**config.mk**
```make
export PLATFORM = ihp-sg13g2
export DESIGN_NAME = ctrl_seq
export DESIGN_NICKNAME = d
export VERILOG_FILES = /design/src/rtl/ctrl_seq.sv
export SDC_FILE = /design/constraint.sdc
export NUM_CORES = 1
export LEC_CHECK = 0
export BUFFER_PORTS_ARGS = -buffer_cell sg13g2_buf_4
export CAP_MARGIN = 5
export CORE_AREA = 24 24 87 90
export CTS_CLUSTER_DIAMETER = 80
export DETAILED_ROUTE_END_ITERATION = 7
export DIE_AREA = 0 0 111 114
export PLACE_DENSITY = 0.42
export SETUP_SLACK_MARGIN = 0.02
export SYNTH_ARGS = -nofsm -noshare
export SYNTH_HDL_FRONTEND = slang
export SYNTH_SLANG_ARGS = --single-unit
```
**constraint.sdc**
```tcl
create_clock -name clk -period 2.5 [get_ports clk]
set_input_delay 0.5 -clock clk [delete_from_list [all_inputs] [get_ports clk]]
set_output_delay 0.5 -clock clk [all_outputs]
set_load 0.02 [all_outputs]
```
**src/rtl/ctrl_seq.sv**
```systemverilog
// ctrl_seq: multi-cycle control sequencer for the rysyCore datapath.
// Owns every time-dependent control: PC/instruction muxing, register write,
// the handshaked data-memory port, post-redirect flush bubbles and the
// memory-timeout trap. Outputs are Mealy (state, counters and inputs).
module ctrl_seq #(
  parameter int unsigned FLUSH_CYCLES = 1,
  parameter int unsigned TIMEOUT      = 0
) (
  input  logic       clk,
  input  logic       rst,
  input  logic [6:0] opcode,
  input  logic       b,
  input  logic       dmem_gnt,
  input  logic       dmem_rvalid,
  output logic       dmem_req,
  output logic       dmem_we,
  output logic [1:0] pc_sel,
  output logic       mem_sel,
  output logic [1:0] inst_sel,
  output logic       reg_wr,
  output logic       stall,
  output logic       retire,
  output logic       fault
);

  // Opcode classes.
  localparam logic [6:0] OpOp     = 7'b0110011;
  localparam logic [6:0] OpOpImm  = 7'b0010011;
  localparam logic [6:0] OpLui    = 7'b0110111;
  localparam logic [6:0] OpAuipc  = 7'b0010111;
  localparam logic [6:0] OpBranch = 7'b1100011;
  localparam logic [6:0] OpJal    = 7'b1101111;
  localparam logic [6:0] OpJalr   = 7'b1100111;
  localparam logic [6:0] OpLoad   = 7'b0000011;
  localparam logic [6:0] OpStore  = 7'b0100011;

  // Mux encodings (PC_M4 = 2'd3 exists but is never selected here).
  localparam logic [1:0] PcP4    = 2'd0;
  localparam logic [1:0] PcAlu   = 2'd1;
  localparam logic [1:0] PcOld   = 2'd2;
  localparam logic       MemPc   = 1'b0;
  localparam logic       MemAlu  = 1'b1;
  localparam logic [1:0] InstMem = 2'd0;
  localparam logic [1:0] InstOld = 2'd1;
  localparam logic [1:0] InstNop = 2'd2;

  localparam int unsigned TmoW = ($clog2(TIMEOUT + 1) > 1) ? $clog2(TIMEOUT + 1) : 1;
  localparam logic [TmoW-1:0] TmoMax    = {TmoW{1'b1}};
  localparam logic [2:0]      FlushInit = 3'(FLUSH_CYCLES - 1);

  typedef enum logic [2:0] {StRun, StDreq, StDwait, StFlush, StFault} state_e;

  state_e          state_q, state_d;
  logic [2:0]      flush_q, flush_d;
  logic [TmoW-1:0] tmo_q, tmo_d;
  logic            we_q, we_d;   // access is a store; keeps dmem_we stable until gnt

  logic [TmoW-1:0] tmo_inc;
  logic            tmo_hit;

  // Saturating access-age counter and the timeout condition for this cycle.
  always_comb begin
    tmo_inc = (tmo_q == TmoMax) ? tmo_q : tmo_q + 1'b1;
    tmo_hit = (TIMEOUT != 0) && (32'(tmo_inc) >= TIMEOUT);
  end

  // Next-state and Mealy output decode; rst forces the post-reset NOP.
  always_comb begin
    state_d  = state_q;
    flush_d  = flush_q;
    tmo_d    = tmo_q;
    we_d     = we_q;
    dmem_req = 1'b0;
    dmem_we  = 1'b0;
    pc_sel   = PcP4;
    mem_sel  = MemPc;
    inst_sel = InstNop;
    reg_wr   = 1'b0;
    stall    = 1'b0;
    retire   = 1'b0;
    fault    = 1'b0;

    if (rst) begin
      state_d = StFlush;
      flush_d = 3'd0;
      tmo_d   = '0;
      we_d    = 1'b0;
    end else begin
      case (state_q)
        StRun: begin
          case (opcode)
            OpOp, OpOpImm, OpLui, OpAuipc: begin
              reg_wr   = 1'b1;
              inst_sel = InstMem;
              retire   = 1'b1;
            end
            OpBranch, OpJal, OpJalr: begin
              if (opcode != OpBranch || b) begin
                reg_wr   = (opcode != OpBranch);
                pc_sel   = PcAlu;
                inst_sel = InstNop;
                retire   = 1'b1;
                flush_d  = FlushInit;
                state_d  = StFlush;
              end else begin
                inst_sel = InstMem;
                retire   = 1'b1;
              end
            end
            OpLoad, OpStore: begin
              dmem_req = 1'b1;
              dmem_we  = (opcode == OpStore);
              mem_sel  = MemAlu;
              pc_sel   = PcOld;
              inst_sel = InstOld;
              we_d     = (opcode == OpStore);
              tmo_d    = '0;
              state_d  = dmem_gnt ? StDwait : StDreq;
            end
            default: begin
              inst_sel = InstMem;
              retire   = 1'b1;
            end
          endcase
        end
        StDreq: begin
          dmem_req = 1'b1;
          dmem_we  = we_q;
          mem_sel  = MemAlu;
          pc_sel   = PcOld;
          inst_sel = InstOld;
          stall    = 1'b1;
          tmo_d    = tmo_inc;
          if (tmo_hit)       state_d = StFault;
          else if (dmem_gnt) state_d = StDwait;
        end
        StDwait: begin
          mem_sel  = MemAlu;
          pc_sel   = PcOld;
          inst_sel = InstOld;
          stall    = 1'b1;
          tmo_d    = tmo_inc;
          // Completion beats a timeout that lands in the same cycle.
          if (dmem_rvalid) begin
            reg_wr   = ~we_q;
            mem_sel  = MemPc;
            pc_sel   = PcP4;
            inst_sel = InstNop;
            retire   = 1'b1;
            state_d  = StRun;
          end else if (tmo_hit) begin
            state_d = StFault;
          end
        end
        StFlush: begin
          if (flush_q == 3'd0) state_d = StRun;
          else                 flush_d = flush_q - 3'd1;
        end
        StFault: begin
          fault  = 1'b1;
          pc_sel = PcOld;
        end
        default: state_d = StFlush;
      endcase
    end
  end

  // State and counter registers; reset is folded into the next-state logic.
  always_ff @(posedge clk) begin
    state_q <= state_d;
    flush_q <= flush_d;
    tmo_q   <= tmo_d;
    we_q    <= we_d;
  end

endmodule

```
**ihp-sg13g2_excerpts/config.mk**
```make
# From ihp-sg13g2/config.mk (excerpt)
# A value set with ?= is a default, which the design's own settings replace.
export DONT_USE_CELLS += \
sg13g2_lgcp_1 \
sg13g2_sighold \
sg13g2_slgcp_1 \
sg13g2_dfrbp_2
export CORE_MARGIN ?= 17.5
export PLACE_DENSITY ?= 0.65
export MIN_ROUTING_LAYER    ?= Metal2
export MAX_ROUTING_LAYER    ?= Metal5
```
**ihp-sg13g2_excerpts/tech.lef**
```lef
# From ihp-sg13g2/lef/sg13g2_tech.lef (excerpt)
LAYER Metal1
  TYPE ROUTING ;
  DIRECTION HORIZONTAL ;
  PITCH 0.42 ;
  WIDTH 0.16 ;
END Metal1
LAYER Metal2
  TYPE ROUTING ;
  DIRECTION VERTICAL ;
  PITCH 0.48 ;
  WIDTH 0.20 ;
END Metal2
LAYER Metal3
  TYPE ROUTING ;
  DIRECTION HORIZONTAL ;
  PITCH 0.42 ;
  WIDTH 0.20 ;
END Metal3
LAYER Metal4
  TYPE ROUTING ;
  DIRECTION VERTICAL ;
  PITCH 0.48 ;
  WIDTH 0.20 ;
END Metal4
LAYER Metal5
  TYPE ROUTING ;
  DIRECTION HORIZONTAL ;
  PITCH 0.42 ;
  WIDTH 0.20 ;
END Metal5
# From ihp-sg13g2/lef/sg13g2_stdcell.lef (excerpt)
SITE CoreSite
  CLASS CORE ;
  SIZE 0.48 BY 3.78 ;
END CoreSite
```
**ihp-sg13g2_excerpts/setRC.tcl**
```tcl
# From ihp-sg13g2/setRC.tcl (excerpt)
# kohm/um and pF/um, for estimates until the routed wires are extracted.
set_layer_rc -layer Metal2 -resistance 2.53519E-03 -capacitance 1.69121E-04
set_layer_rc -layer Metal3 -resistance 1.54329E-03 -capacitance 1.82832E-04
set_layer_rc -layer Metal4 -resistance 6.31424E-04 -capacitance 1.66454E-04
set_layer_rc -layer Metal5 -resistance 6.84051E-04 -capacitance 8.57431E-05
set_wire_rc -signal -resistance 2.07259E-03 -capacitance 1.73072E-04
set_wire_rc -clock -resistance 2.48603E-03 -capacitance 1.44812E-04
```
**ihp-sg13g2_excerpts/cells.lib**
```liberty
/* An excerpt, not the whole library; the values are those that the flow read. It holds, for a
   selection of cell families, the type with the most total area after synthesis of run 1. It also
   covers part of the worst setup path after synthesis of run 1. Delay tables are given for some
   arcs of that path, cut to the rows and columns near its slews and loads. Further tables are
   examples, with their first few index points only. Other cells, attributes and tables are omitted.
   */
/* ihp-sg13g2/lib/sg13g2_stdcell_typ_1p20V_25C.lib */
library (sg13g2_stdcell_typ_1p20V_25C) {
  delay_model : table_lookup;
  capacitive_load_unit (1,pf);
  leakage_power_unit : "1pW";
  time_unit : "1ns";
  voltage_unit : "1V";
  nom_temperature : 25;
  nom_voltage : 1.2;
  operating_conditions (sg13g2_stdcell_typ_1p20V_25C) {
    process : 1;
    temperature : 25;
    voltage : 1.2;
  }
  lu_table_template (TIMING_DELAY_7x7ds1) {
    variable_1 : input_net_transition;
    variable_2 : total_output_net_capacitance;
  }
  power_lut_template (passive_POWER_7x1ds1) {
    variable_1 : input_transition_time;
  }
  cell (sg13g2_a21oi_1) {
    area : 9.072;
    cell_leakage_power : 114.477;
    pin (Y) {
      direction : "output";
      function : "!((A1*A2)+B1)";
      max_capacitance : 0.3;
      timing () {
        related_pin : "A2";
        timing_sense : negative_unate;
        timing_type : combinational;
        cell_rise (TIMING_DELAY_7x7ds1) {
          index_1 ("0.0186, 0.0966, 0.174");
          index_2 ("0.001, 0.0234, 0.039, 0.0648");
          values ( \
            "0.0549455, 0.186451, 0.276798, 0.42621", \
            "0.0831245, 0.219637, 0.310125, 0.459486", \
            "0.100136, 0.247476, 0.338835, 0.488364" \
          );
        }
      }
    }
    pin (A1) {
      direction : "input";
      capacitance : 0.00301392;
      rise_capacitance : 0.00298592;
      fall_capacitance : 0.00304192;
    }
    pin (A2) {
      direction : "input";
      capacitance : 0.00304949;
      rise_capacitance : 0.00309582;
      fall_capacitance : 0.00300316;
    }
    pin (B1) {
      direction : "input";
      capacitance : 0.00287829;
      rise_capacitance : 0.0029488;
      fall_capacitance : 0.00280779;
    }
  }
  cell (sg13g2_buf_1) {
    area : 7.2576;
    pin (X) {
      direction : "output";
      function : "A";
      max_capacitance : 0.3;
      timing () {
        related_pin : "A";
        timing_sense : positive_unate;
        timing_type : combinational;
        cell_rise (TIMING_DELAY_7x7ds1) {
          index_1 ("0.0966, 0.174, 0.3294");
          index_2 ("0.001, 0.0234");
          values ( \
            "0.0829743, 0.149228", \
            "0.103788, 0.170779", \
            "0.132908, 0.202704" \
          );
        }
      }
    }
    pin (A) {
      direction : "input";
      capacitance : 0.00226339;
      rise_capacitance : 0.00229273;
      fall_capacitance : 0.00223405;
    }
  }
  cell (sg13g2_dfrbpq_1) {
    area : 48.9888;
    cell_leakage_power : 510.516;
    pin (Q) {
      direction : "output";
      function : "IQ";
      max_capacitance : 0.3;
    }
    pin (CLK) {
      direction : "input";
      capacitance : 0.00276968;
      rise_capacitance : 0.00296935;
      fall_capacitance : 0.00253673;
      internal_power () {
        rise_power (passive_POWER_7x1ds1) {
          index_1 ("0.0186, 0.0966");
          values ( \
            "0.0110468, 0.0106605" \
          );
        }
      }
    }
    pin (D) {
      direction : "input";
      capacitance : 0.00141962;
      rise_capacitance : 0.00140953;
      fall_capacitance : 0.00142972;
    }
    pin (RESET_B) {
      direction : "input";
      capacitance : 0.00508666;
      rise_capacitance : 0.00509659;
      fall_capacitance : 0.00507838;
    }
    ff (IQ,IQN) {
      clear : "RESET_B'";
      clocked_on : "CLK";
      next_state : "D";
    }
  }
  cell (sg13g2_nand3b_1) {
    area : 12.7008;
    cell_leakage_power : 134.524;
    pin (Y) {
      direction : "output";
      function : "!(!A_N*B*C)";
      max_capacitance : 0.3;
      timing () {
        related_pin : "A_N";
        timing_sense : positive_unate;
        timing_type : combinational;
        cell_fall (TIMING_DELAY_7x7ds1) {
          index_1 ("0.0186, 0.0966, 0.174");
          index_2 ("0.001, 0.0234");
          values ( \
            "0.0761481, 0.214057", \
            "0.107709, 0.245637", \
            "0.127132, 0.265134" \
          );
        }
      }
    }
    pin (A_N) {
      direction : "input";
      capacitance : 0.00222256;
      rise_capacitance : 0.00225252;
      fall_capacitance : 0.00219259;
    }
    pin (B) {
      direction : "input";
      capacitance : 0.00297309;
      rise_capacitance : 0.00307879;
      fall_capacitance : 0.00286738;
    }
    pin (C) {
      direction : "input";
      capacitance : 0.00298984;
      rise_capacitance : 0.00311115;
      fall_capacitance : 0.00286853;
    }
  }
  cell (sg13g2_nor2_1) {
    area : 7.2576;
    cell_leakage_power : 82.9235;
    pin (Y) {
      direction : "output";
      function : "!(A+B)";
      max_capacitance : 0.3;
    }
    pin (A) {
      direction : "input";
      capacitance : 0.00304068;
      rise_capacitance : 0.00301218;
      fall_capacitance : 0.00306918;
    }
    pin (B) {
      direction : "input";
      capacitance : 0.00291906;
      rise_capacitance : 0.00299277;
      fall_capacitance : 0.00284534;
    }
  }
  cell (sg13g2_nor4_2) {
    area : 21.7728;
    pin (Y) {
      direction : "output";
      function : "!(A+B+C+D)";
      max_capacitance : 0.6;
      timing () {
        related_pin : "D";
        timing_sense : negative_unate;
        timing_type : combinational;
        cell_rise (TIMING_DELAY_7x7ds1) {
          index_1 ("0.0186, 0.0966, 0.174");
          index_2 ("0.001, 0.0468, 0.078");
          values ( \
            "0.0622659, 0.339914, 0.524625", \
            "0.0865372, 0.365531, 0.550956", \
            "0.10441, 0.392836, 0.578081" \
          );
        }
      }
    }
    pin (A) {
      direction : "input";
      capacitance : 0.00575888;
      rise_capacitance : 0.00569235;
      fall_capacitance : 0.0058254;
    }
    pin (B) {
      direction : "input";
      capacitance : 0.00571716;
      rise_capacitance : 0.00569981;
      fall_capacitance : 0.0057345;
    }
    pin (C) {
      direction : "input";
      capacitance : 0.00567206;
      rise_capacitance : 0.00570015;
      fall_capacitance : 0.00564397;
    }
    pin (D) {
      direction : "input";
      capacitance : 0.00553397;
      rise_capacitance : 0.00571868;
      fall_capacitance : 0.00534926;
    }
  }
  cell (sg13g2_or2_1) {
    area : 9.072;
    cell_leakage_power : 114.895;
    pin (X) {
      direction : "output";
      function : "(A+B)";
      max_capacitance : 0.3;
      timing () {
        related_pin : "B";
        timing_sense : positive_unate;
        timing_type : combinational;
        cell_fall (TIMING_DELAY_7x7ds1) {
          index_1 ("0.0186, 0.0966, 0.174");
          index_2 ("0.001, 0.0234");
          values ( \
            "0.0860163, 0.150795", \
            "0.117977, 0.183621", \
            "0.140645, 0.207804" \
          );
        }
      }
    }
    pin (A) {
      direction : "input";
      capacitance : 0.00246875;
      rise_capacitance : 0.0024593;
      fall_capacitance : 0.00247819;
    }
    pin (B) {
      direction : "input";
      capacitance : 0.00229712;
      rise_capacitance : 0.00234896;
      fall_capacitance : 0.00224527;
    }
  }
}
```
## Word-level counts from Yosys, hierarchy flattened

Index checks and enable logic that the tools add are counted.

- Add/subtract/negate cells: 1
- Reductions and logical operators: 12
- Bitwise logic cells: 2
- Equal/unequal tests: 22
- Muxes and demuxes: 43

Operators with widths:

| cell | count |
|---|---|
| 7-bit by 6-bit equality test with 1-bit output (second input constant) | 3 |
| 7-bit equality test (second input constant) | 3 |
| 3-bit two-way mux | 7 |
| 1-bit two-way mux | 17 |
| 3-bit case mux with 5 select lines | 1 |
| 7-bit by 5-bit equality test with 1-bit output (second input constant) | 2 |
| 2-bit two-way mux | 6 |
| 2-bit != test (second input constant) | 6 |
| 2-bit case mux with 3 select lines | 2 |
| 3-bit case mux with 2 select lines | 2 |
| 1-bit case mux with 2 select lines | 5 |
| 2-bit case mux with 2 select lines | 2 |
| 7-bit by 2-bit equality test with 1-bit output (second input constant) | 1 |
| 7-bit != test (second input constant) | 1 |
| 3-bit by 2-bit equality test with 1-bit output (second input constant) | 2 |
| 3-bit logical NOT | 2 |
| 3-bit != test (second input constant) | 2 |
| 6-bit AND reduction | 1 |
| 2-bit OR reduction | 3 |
| 4-bit AND reduction | 1 |
| 4-bit OR reduction | 1 |
| 3-bit by 1-bit equality test with 1-bit output (second input constant) | 1 |
| 3-bit equality test (second input constant) | 1 |
| 1-bit case mux with 3 select lines | 1 |
| other kinds (6) | 7 |

- Output and inout bits: 11
- Bits in registers: 7

## Logic depth before layout (Yosys ltp)

Gate-level depths: netlist of run 1.

- Word-level depth: 6
- Depth in mapped cells: 6
- Depth with buffers taken out: 5

## Least setup slack after synthesis of run 1

OpenSTA, ideal clock, no wires.

- Path kind: input to output
- Start point: input opcode[2]
- End point: output inst_sel[0]
- Buffers on the path: 1
- Data arrival time: 1.405 ns
- Setup slack: 0.595 ns
- Stages on the path: 6
- Required time: 2.000 ns
- Path through: nand3b_1 -> nor4_2 -> nor2_1 -> or2_1 -> a21oi_1 -> buf_1

- Word-level cells in the longest chain between the ends: 5
- Elaborated cells on any way between the ends: 10
- Classes of those cells: eq/ne: 5; mux: 3; reduce/logical: 2

Ends and longest elaborated chain:

| element | line | RTL |
|---|---|---|
| start, declared | 11 | `input logic [6:0] opcode,` |
| 7-bit equality test (tied with other cells) | 91 | `case (opcode)` |
| 3-bit OR reduction / 2-bit OR reduction (equally long branches) | 91 |  |
| 2-bit case mux with 2 select lines * | 91 |  |
| 2-bit case mux with 3 select lines * | 89 | `case (state_q)` |
| 2-bit two-way mux * | 83 | `if (rst) begin` |
| end, declared | 19 | `output logic [1:0] inst_sel,` |

Mark *: on every way between the ends. The rest lies on a longest branch, timed or not.

## Final worst setup path of run 1

- Start point: input opcode[2]
- End point: output mem_sel

- Word-level cells in the longest chain between the ends: 5
- Elaborated cells on any way between the ends: 6
- Classes of those cells: eq/ne: 2; mux: 3; reduce/logical: 1

Ends and longest elaborated chain:

| element | line | RTL |
|---|---|---|
| 7-bit by 6-bit equality test with 1-bit output / 7-bit by 2-bit equality test with 1-bit output (equally long branches) | 91 |  |
| 2-bit OR reduction * | 91 |  |
| 1-bit two-way mux * | 91 |  |
| 1-bit case mux with 3 select lines * | 89 |  |
| 1-bit two-way mux * | 83 |  |
| end, declared | 18 | `output logic mem_sel,` |

Marks and branches as above.

## Cells and area after synthesis of run 1, for the excerpt's cell types

Instances and area:

| cell | count | area (µm²) |
|---|---|---|
| dfrbpq_1 | 6 | 293.9 |
| nor2_1 | 10 | 72.6 |
| a21oi_1 | 7 | 63.5 |
| or2_1 | 6 | 54.4 |
| nand3b_1 | 4 | 50.8 |
| buf_1 | 5 | 36.3 |
| nor4_2 | 1 | 21.8 |
| types not in the excerpt (18) | 40 | 391.8 |
| total | 79 | 985.1 |

## Worst setup path after synthesis of run 1, arc by arc

OpenSTA, ideal clock, no wires.

- Path kind: input to output
- Input arrival: 0.5000 ns

Arcs:

| cell | timing arc | edge in and out | slew at the input (ns) | fanout | output load (pF) | arc delay (ns) |
|---|---|---|---|---|---|---|
| nand3b_1 | A_N->Y | fall->fall | 0.0000 | 3 | 0.0112 | 0.1313 |
| nor4_2 | D->Y | fall->rise | 0.1176 | 6 | 0.0210 | 0.2141 |
| nor2_1 | B->Y | rise->fall | 0.2402 | 2 | 0.0051 | 0.0816 |
| or2_1 | B->X | fall->fall | 0.0605 | 1 | 0.0030 | 0.1090 |
| a21oi_1 | A2->Y | fall->rise | 0.0288 | 3 | 0.0246 | 0.1976 |
| buf_1 | A->X | rise->rise | 0.2288 | 1 | 0.0200 | 0.1717 |

- Data arrival time: 1.4054 ns
- Required time: 2.0000 ns
- Setup slack: 0.5946 ns

==> results of run 1 <==
==> kinds of logic after synthesis <==
logic type | after synthesis | synth area share
buf+inv | 9 | 0.06262
simple gates | 44 | 0.4310
flops | 6 | 0.2984
xor+xnor | 1 | 0.01474
compound gates | 16 | 0.1601
other cells | 2 | 0.01474
mux | 1 | 0.01842
==> cell type report <==
type                    count  area, sq um
flip-flops and latches      6        293.9
fillers                   246         2466
clock buffers               3        27.22
inverters                   3        16.33
multi-input cells          62        615.1
repair buffers             25        333.9
tie cells                   7        50.80
==> sequential cells by signal (all words and copies together) (netlist names) <==
signal,count
flush_q,3
state_q,2
we_q,1
==> Yosys cell counts (all sizes together), types with 3 or more instances <==
master / n / area, sq um
a21oi: 7 / 63.50
a22oi: 4 / 43.39
buf: 6 / 45.36
dfrbpq: 6 / 293.9
inv: 3 / 16.33
nand2: 3 / 21.77
nand2b: 3 / 32.66
nand3b: 4 / 50.80
nor2: 10 / 72.58
nor2b: 4 / 36.29
nor3: 7 / 63.50
o21ai: 4 / 36.29
or2: 6 / 54.43
==> routing by layer <==
metal,track usage,vias up,routed length [microns]
Metal5,0,-,0
Metal1,-,326,-
Metal4,0,0,36
Metal2,0.07443,245,1263
Metal3,0.04717,6,1139
==> worst reg2reg max path, stage delays in order (launching register included) <==
cell	delay [ns]
dfrbpq_1	0.22
buf_1	0.18
buf_1	0.16
nand2_1	0.12
nor2_1	0.09
o21ai_1	0.09
or3_1	0.15
a21oi_1	0.07
==> path summary, 6_finish.rpt <==
check,startpoint,endpoint
max reg2reg,state_q[1]$_SDFFE_PP1P_,flush_q[1]$_SDFFE_PP0P_
min,flush_q[2]$_SDFFE_PP0P_,flush_q[2]$_SDFFE_PP0P_
min reg2reg,flush_q[2]$_SDFFE_PP0P_,flush_q[2]$_SDFFE_PP0P_
max,opcode[2],mem_sel
==> power breakdown <==
part	internal [mW]	switching [mW]
clock network	0.0235	0.0195
logic	0.0329	0.0357
registers	0.132	0.00265
total	0.189	0.0579
==> stage by stage <==
| step | utilization | area [sq um] | setup WS, ns |
|---|---|---|---|
| after detailed placement | 0.3445 | 1310 | 0.5087 |
| after CTS | 0.3516 | 1337 | 0.5029 |
| after floorplan | - | 1022 | 0.5946 |
| after global routing | 0.3516 | 1337 | 0.3511 |
| after global placement | 0.3445 | 1310 | 0.5439 |
| final | 0.3516 | 1337 | 0.4768 |
==> impl_metrics.toml, run 1 <==
[die]
die_height_microns = 114
tap_cells = 0
ios = 23
initial_core_util = 0.2591
rows = 16
die_w_microns = 111
core-area_sq_um = 3803
dieArea_sq_um = 12650

[cells_and_area]
antennaDiodeCount = 0
drive_gt1_frac = 0.2547
final_cell_mix = "buf_4, nor2_1, nor3_1, a21oi_1"
layout_commonest_cell = "buf_4"
stdcell_count = 106
syn_to_final_growth_pct = 35.73
nets = 120

[worst_setup_path]
slowest_delay_ns = 0.27
cp-start-kind = "input pin"
cp_max_fo = 6
path_common_cell = "buf_4"
end_kind = "output port"
required_ns = 2.00
path_delay_family = "simple AND/OR/NAND/NOR gates"
r2r_cells = 7
rrSetupSlack_ns = 1.28
worst-setup-path-type = "input pin to output port"
worstPathArrival_ns = 1.52
worst-path-buf-inv = 2
path_depth = 7
path_cells = "buf_4, nand3b_1, nor4_2, nor2_1, or2_1, a21oi_1, buf_4"
cp_slowest_cell = "nor4_2"

[synth]
yosys_most_used_dff = "dfrbpq_1"
ys_seq_area_frac = 0.2984
synth_cells = 79
synth-seq-cells = 6
avgSynthCellArea_sq_um = 12.47
ys_types = 25
synth.cell_area_sq_um = 985.2
yosysWarnings = 1

[power_and_ir_drop]
leakage_nw = 162.2
p_per_area_nw_per_um2 = 184.6
ir_drop_mv = 0.6452
finalPower_mw = 0.2468

[grt]
first_global_vias = 591
grt_max_degree = 9
track_usage = 0.02950
grt_first_pass_wirelength_microns = 3859
grt_antenna_before_repair = 0
grt-ovfl-total = 0

[timing]
tightest_slew_ns = 0.2986
min_period_over_period = 0.8093
slew_headroom = 0.8809
maxSlewViolCount = 0
finalHoldViolations = 0
finalClockSkew_ns = 0.004493
min_period_ns = 2.023
hold_slack_ns = 0.2824
max_freq_ghz = 0.4943
rsz0062_at_grt = "no"
drv_fanout = 0
final-setup-viol-count = 0
final.setup.tns_ns = 0

[routing]
drc = 0
detail-route-antenna-nets = 0
num_vias = 577
viasPerCell = 5.443
wl_per_cell_microns = 23.01
finalWirelength_microns = 2439
drt_iter0_drc = 44
drt_pass1_iterations = 4

[place]
gp_congestion = 0.5119
placed_cells = 103
dp_hpwl_microns = 2071
io_buffer_count = 21

[clock_tree]
htreeDepth = 1
clk_pin_slew_worst_paths_ns = 0.03
numCtsBuffers = 3
hold_buffers = 0
cts_resized = 0
cts_setup_buffers = 0
cts_buffer_depth = 2
clock_latency_ns = 0.14
clkSinkCount = 6
clock-root-buffer = "buf_2"
cts_tree = "done"

[status]
status = "finished, final reports clean"

[hold_path]
hold_class = "flop to flop"
hold_depth = 2

[flow_run]
drv_cap = 0
(Power assumes the default switching activity.)
==> run 2, diff against run 1 <==
Settings changed: ABC_AREA from default to 1, PLACE_DENSITY 0.42 to 0.44.
Clock period 2.5 ns to 1.98 ns, I/O delays scaled along.
==> impl_metrics.toml, run 2 <==
[worst_setup_path]
r2r_end = "flush_q[1]$_SDFFE_PP0P_"
worstPathArrival_ns = 1.22
worst-path-buf-inv = 2
cp_max_fo = 4
worst-setup-path-type = "input pin to output port"
r2r_cells = 8
slowest_delay_ns = 0.17
end_kind = "output port"
r2r_start = "state_q[0]$_SDFFE_PP1P_"
path_cells = "buf_4, nand2_2, nor2b_2, nand3_1, nor2_2, nor2b_1, nor2_2, a21o_1, buf_4"
path_delay_family = "simple AND/OR/NAND/NOR gates"
required_ns = 1.58
cp-start-kind = "input pin"
critPathCapture = "pc_sel[1]"
path_depth = 9
crit_start = "opcode[1]"
rrSetupSlack_ns = 0.95
cp_slowest_cell = "nand3_1"

[cells_and_area]
layout_commonest_cell = "buf_4"
final_cell_mix = "buf_4, nor2_1, nand2_1"
syn_to_final_growth_pct = 32.43
nets = 138
drive_gt1_frac = 0.3065
antennaDiodeCount = 0
largest_register_ffs = 3
fill_cells = 266
regMostFlops = "flush_q"
reg_top3 = "flush_q: 3 flops, state_q: 2 flops, we_q: 1 flops"

[power_and_ir_drop]
ir_drop_mv = 2.789
leakage_nw = 154.0
p_per_area_nw_per_um2 = 410.7
finalPower_mw = 0.5812

[clock_tree]
clock-root-buffer = "buf_2"
cts_setup_buffers = 0
clock_latency_ns = 0.15
clkSinkCount = 6
htreeDepth = 1
clk_pin_slew_worst_paths_ns = 0.04
cts_buffer_depth = 2
numCtsBuffers = 3
cts_resized = 0
hold_buffers = 0
cts_tree = "done"

[place]
io_buffer_count = 21
gp_congestion = 0.5039
dp_hpwl_microns = 2241

[grt]
grt_max_degree = 8
track_usage = 0.03098
grt_antenna_before_repair = 0
grt-ovfl-total = 0
first_global_vias = 689
grt_first_pass_wirelength_microns = 4233

[synth]
synth_top_area_share = 0.2750
ys_top_cells_by_count = "nand2_1, nor2_1, nand3_1"
synth.cell_area_sq_um = 1069
avgSynthCellArea_sq_um = 10.90
yosys_most_used_dff = "dfrbpq_1"
yosysWarnings = 1
synth_area_leader_cell = "dfrbpq_1"
ys_types = 21
synth_area_leaders = "dfrbpq_1, nand3_1, nand2_1"
synth-seq-cells = 6
synth_cells = 98
ys_seq_area_frac = 0.2750

[timing]
drv_fanout = 0
finalClockSkew_ns = 0.001222
maxSlewViolCount = 0
finalHoldViolations = 0
rsz0062_at_grt = "no"
tightest_slew_ns = 0.1834
min_period_over_period = 0.8160
max_freq_ghz = 0.6189
min_period_ns = 1.616
final.setup.tns_ns = 0
final-setup-viol-count = 0
slew_headroom = 0.9269

[die]
core-area_sq_um = 3803
rows = 16
die_height_microns = 114
ios = 23
die_w_microns = 111
dieArea_sq_um = 12650
initial_core_util = 0.2810
tap_cells = 0

[routing]
drc = 0
drt_pass1_iterations = 4
detail-route-antenna-nets = 0
viasPerCell = 5.073
drt_iter0_drc = 24
wl_per_cell_microns = 20.76
num_vias = 629
finalWirelength_microns = 2574

[flow_run]
drv_cap = 0

[status]
status = "finished, final reports clean"

[hold_path]
hold_class = "flop to flop"
## run 2: tightest hold or removal path, delay by kind of cell, from the launching register on
family / cells / cell delay, ns
AOI/OAI and AO/OA: 1 / 0.05
DFF: 1 / 0.19
and+or+nand+nor: 1 / 0.03
## run 2: how the worst min path moves through the flow
| stage | cells past startpoint | start | to | slack (ns) |
|---|---|---|---|---|
| after floorplan | 2 | flush_q[2]$_SDFFE_PP0P_ | flush_q[2]$_SDFFE_PP0P_ | 0.27 |
| after global routing | 2 | flush_q[2]$_SDFFE_PP0P_ | flush_q[2]$_SDFFE_PP0P_ | 0.32 |
| after CTS | 2 | flush_q[2]$_SDFFE_PP0P_ | flush_q[2]$_SDFFE_PP0P_ | 0.30 |
| after detailed placement | 2 | flush_q[2]$_SDFFE_PP0P_ | flush_q[2]$_SDFFE_PP0P_ | 0.29 |
| after global placement | 2 | flush_q[2]$_SDFFE_PP0P_ | flush_q[2]$_SDFFE_PP0P_ | 0.29 |
| final | 2 | flush_q[2]$_SDFFE_PP0P_ | flush_q[2]$_SDFFE_PP0P_ | 0.30 |
## run 2: cell type report
type / count / area, sq um / area share
Multi-Input combinational cell: 73 / 645.9 / 0.4564
Tie cell: 7 / 50.80 / 0.03590
Clock buffer: 3 / 27.22 / 0.01923
Inverter: 13 / 85.28 / 0.06026
Sequential cell: 6 / 293.9 / 0.2077
Timing Repair Buffer: 22 / 312.1 / 0.2205
## run 2: per-layer routing
layer   vias up  GRT usage  wire length, microns
Metal1      362          -                     -
Metal2      263    0.07173                  1365
Metal3        4    0.05428                  1193
Metal4        0          0                    15
Metal5        -          0                     0
## run 2: stage by stage
step | util | std cells | worst slack, ns | hold WS [ns] | area, sq um
2_1_floorplan | - | 103 | 0.3964 | 0.2701 | 1105
3_3_place_gp | 0.3650 | 121 | 0.4014 | 0.2895 | 1388
3_5_place_dp | 0.3650 | 121 | 0.3683 | 0.2904 | 1388
4_1_cts | 0.3721 | 124 | 0.3622 | 0.3027 | 1415
5_1_grt | 0.3721 | 124 | 0.2381 | 0.3228 | 1415
6_report | 0.3721 | 124 | 0.3643 | 0.2967 | 1415
## run 2: logic make-up (layout without fill, tap and decap cells)
| logic type | Yosys count | in the layout | synth area share |
|---|---|---|---|
| simple gates | 57 | 57 | 0.4652 |
| buf+inv | 17 | 38 | 0.1070 |
| compound gates | 16 | 16 | 0.1392 |
| other cells | 2 | 7 | 0.01358 |
| flops | 6 | 6 | 0.2750 |
## run 2: power breakdown
part	total, mW	internal (mW)	switching [mW]
registers	0.227	0.204	0.0233
clock network	0.0586	0.0298	0.0287
logic	0.295	0.121	0.174
total	0.581	0.355	0.226
==> run 3, diff against run 2 <==
Clock period 1.98 ns to 1.5 ns, I/O delays scaled along.
==> impl_metrics.toml, run 3 (synthesis results as in run 2) <==
[status]
status = "finished, final reports clean"

[worst_setup_path]
worstPathArrival_ns = 1.03
end_kind = "output port"
cp-start-kind = "input pin"
cp_max_fo = 3
worst-setup-path-type = "input pin to output port"
required_ns = 1.20

[clock_tree]
clock_latency_ns = 0.14
clock-root-buffer = "buf_2"
clkSinkCount = 6
numCtsBuffers = 3
cts_tree = "done"
hold_buffers = 0
cts_buffer_depth = 2
cts_resized = 0
cts_setup_buffers = 0
htreeDepth = 1
clk_pin_slew_worst_paths_ns = 0.04

[timing]
rsz0062_at_grt = "no"
drv_fanout = 0
finalHoldViolations = 0
finalClockSkew_ns = 0.003327
slew_headroom = 0.9318
final-setup-viol-count = 0
maxSlewViolCount = 0
hold_slack_ns = 0.2953
min_period_ns = 1.333
max_freq_ghz = 0.7502
final.setup.tns_ns = 0
min_period_over_period = 0.8887
tightest_slew_ns = 0.1711

[routing]
drc = 0
drt_pass1_iterations = 4
metal3_wirelength_microns = 1206
viasPerCell = 5.175
detail-route-antenna-nets = 0
wl_per_cell_microns = 20.17
num_vias = 652
drt_iter0_drc = 59
wl_metal2_microns = 1324
metal4_length_microns = 9
finalWirelength_microns = 2541

[power_and_ir_drop]
ir_drop_mv = 4.637
finalPower_mw = 0.7617
leakage_nw = 154.2
p_per_area_nw_per_um2 = 532.7

[die]
core-area_sq_um = 3803
die_height_microns = 114
ios = 23
tap_cells = 0
dieArea_sq_um = 12650
rows = 16
die_w_microns = 111
initial_core_util = 0.2810

[cells_and_area]
syn_to_final_growth_pct = 33.79
final_cell_mix = "buf_4, nor2_1, nand2_1"
nets = 140
antennaDiodeCount = 0
reg_top3 = "flush_q: 3 flops, state_q: 2 flops, we_q: 1 flops"
largest_register_ffs = 3
layout_commonest_cell = "buf_4"
drive_gt1_frac = 0.3016
post-route-util = 0.3760
stdcell_count = 126
regMostFlops = "flush_q"

[grt]
grt_max_degree = 8
first_global_vias = 708
grt-ovfl-total = 0
grt_first_pass_wirelength_microns = 4190
track_usage = 0.03032
grt_antenna_before_repair = 0

[place]
dp_hpwl_microns = 2237
placed_cells = 122
gp_congestion = 0.5046
io_buffer_count = 21

[hold_path]
hold_class = "input pin to flop"

[flow_run]
drv_cap = 0
[run 3: cell types whose count changed in the layout (fill, tap and decap cells not counted), sizes merged]
cell / delta
buf: +2
[run 3: final timing paths]
| check | start | to | slack (ns) | cells past startpoint |
|---|---|---|---|---|
| max | opcode[1] | pc_sel[1] | 0.17 | 9 |
| min | rst | flush_q[0]$_SDFFE_PP0P_ | 0.30 | 2 |
| max reg2reg | state_q[0]$_SDFFE_PP1P_ | flush_q[0]$_SDFFE_PP0P_ | 0.47 | 9 |
| min reg2reg | flush_q[2]$_SDFFE_PP0P_ | flush_q[2]$_SDFFE_PP0P_ | 0.30 | 2 |
[run 3: critical path: stages]
cell     delay, ns
buf_4         0.07
nand2_2       0.06
nor2b_2       0.08
nand3_1       0.11
nor2_2        0.08
nor2b_1       0.05
nor2_2        0.06
a21o_1        0.11
buf_4         0.12
[run 3: routing by layer]
layer,GRT usage,part of all wire,up-vias
Metal2,0.07057,0.52,281
Metal5,0,0,-
Metal4,0,0.0035,0
Metal1,-,-,367
Metal3,0.05286,0.47,4
[run 3: area by class of cell]
class	instances	area, sq um
fill	257	2373
multi-input combinational	73	645.9
timing repair buffer	24	326.6
sequential	6	293.9
inverter	13	85.28
tie	7	50.80
clock buffer	3	27.22
[run 3: stage by stage]
stage | area, sq um | setup WS (ns)
6_report | 1430 | 0.1670
5_1_grt | 1430 | 0.02578
4_1_cts | 1422 | 0.1445
3_5_place_dp | 1395 | 0.1665
3_3_place_gp | 1395 | 0.1736
2_1_floorplan | 1105 | 0.1084
[run 3: where the power goes]
part | switching, mW | internal (mW)
Sequential | 0.0295 | 0.269
Clock | 0.0367 | 0.0393
Combinational | 0.226 | 0.160
Total | 0.293 | 0.469
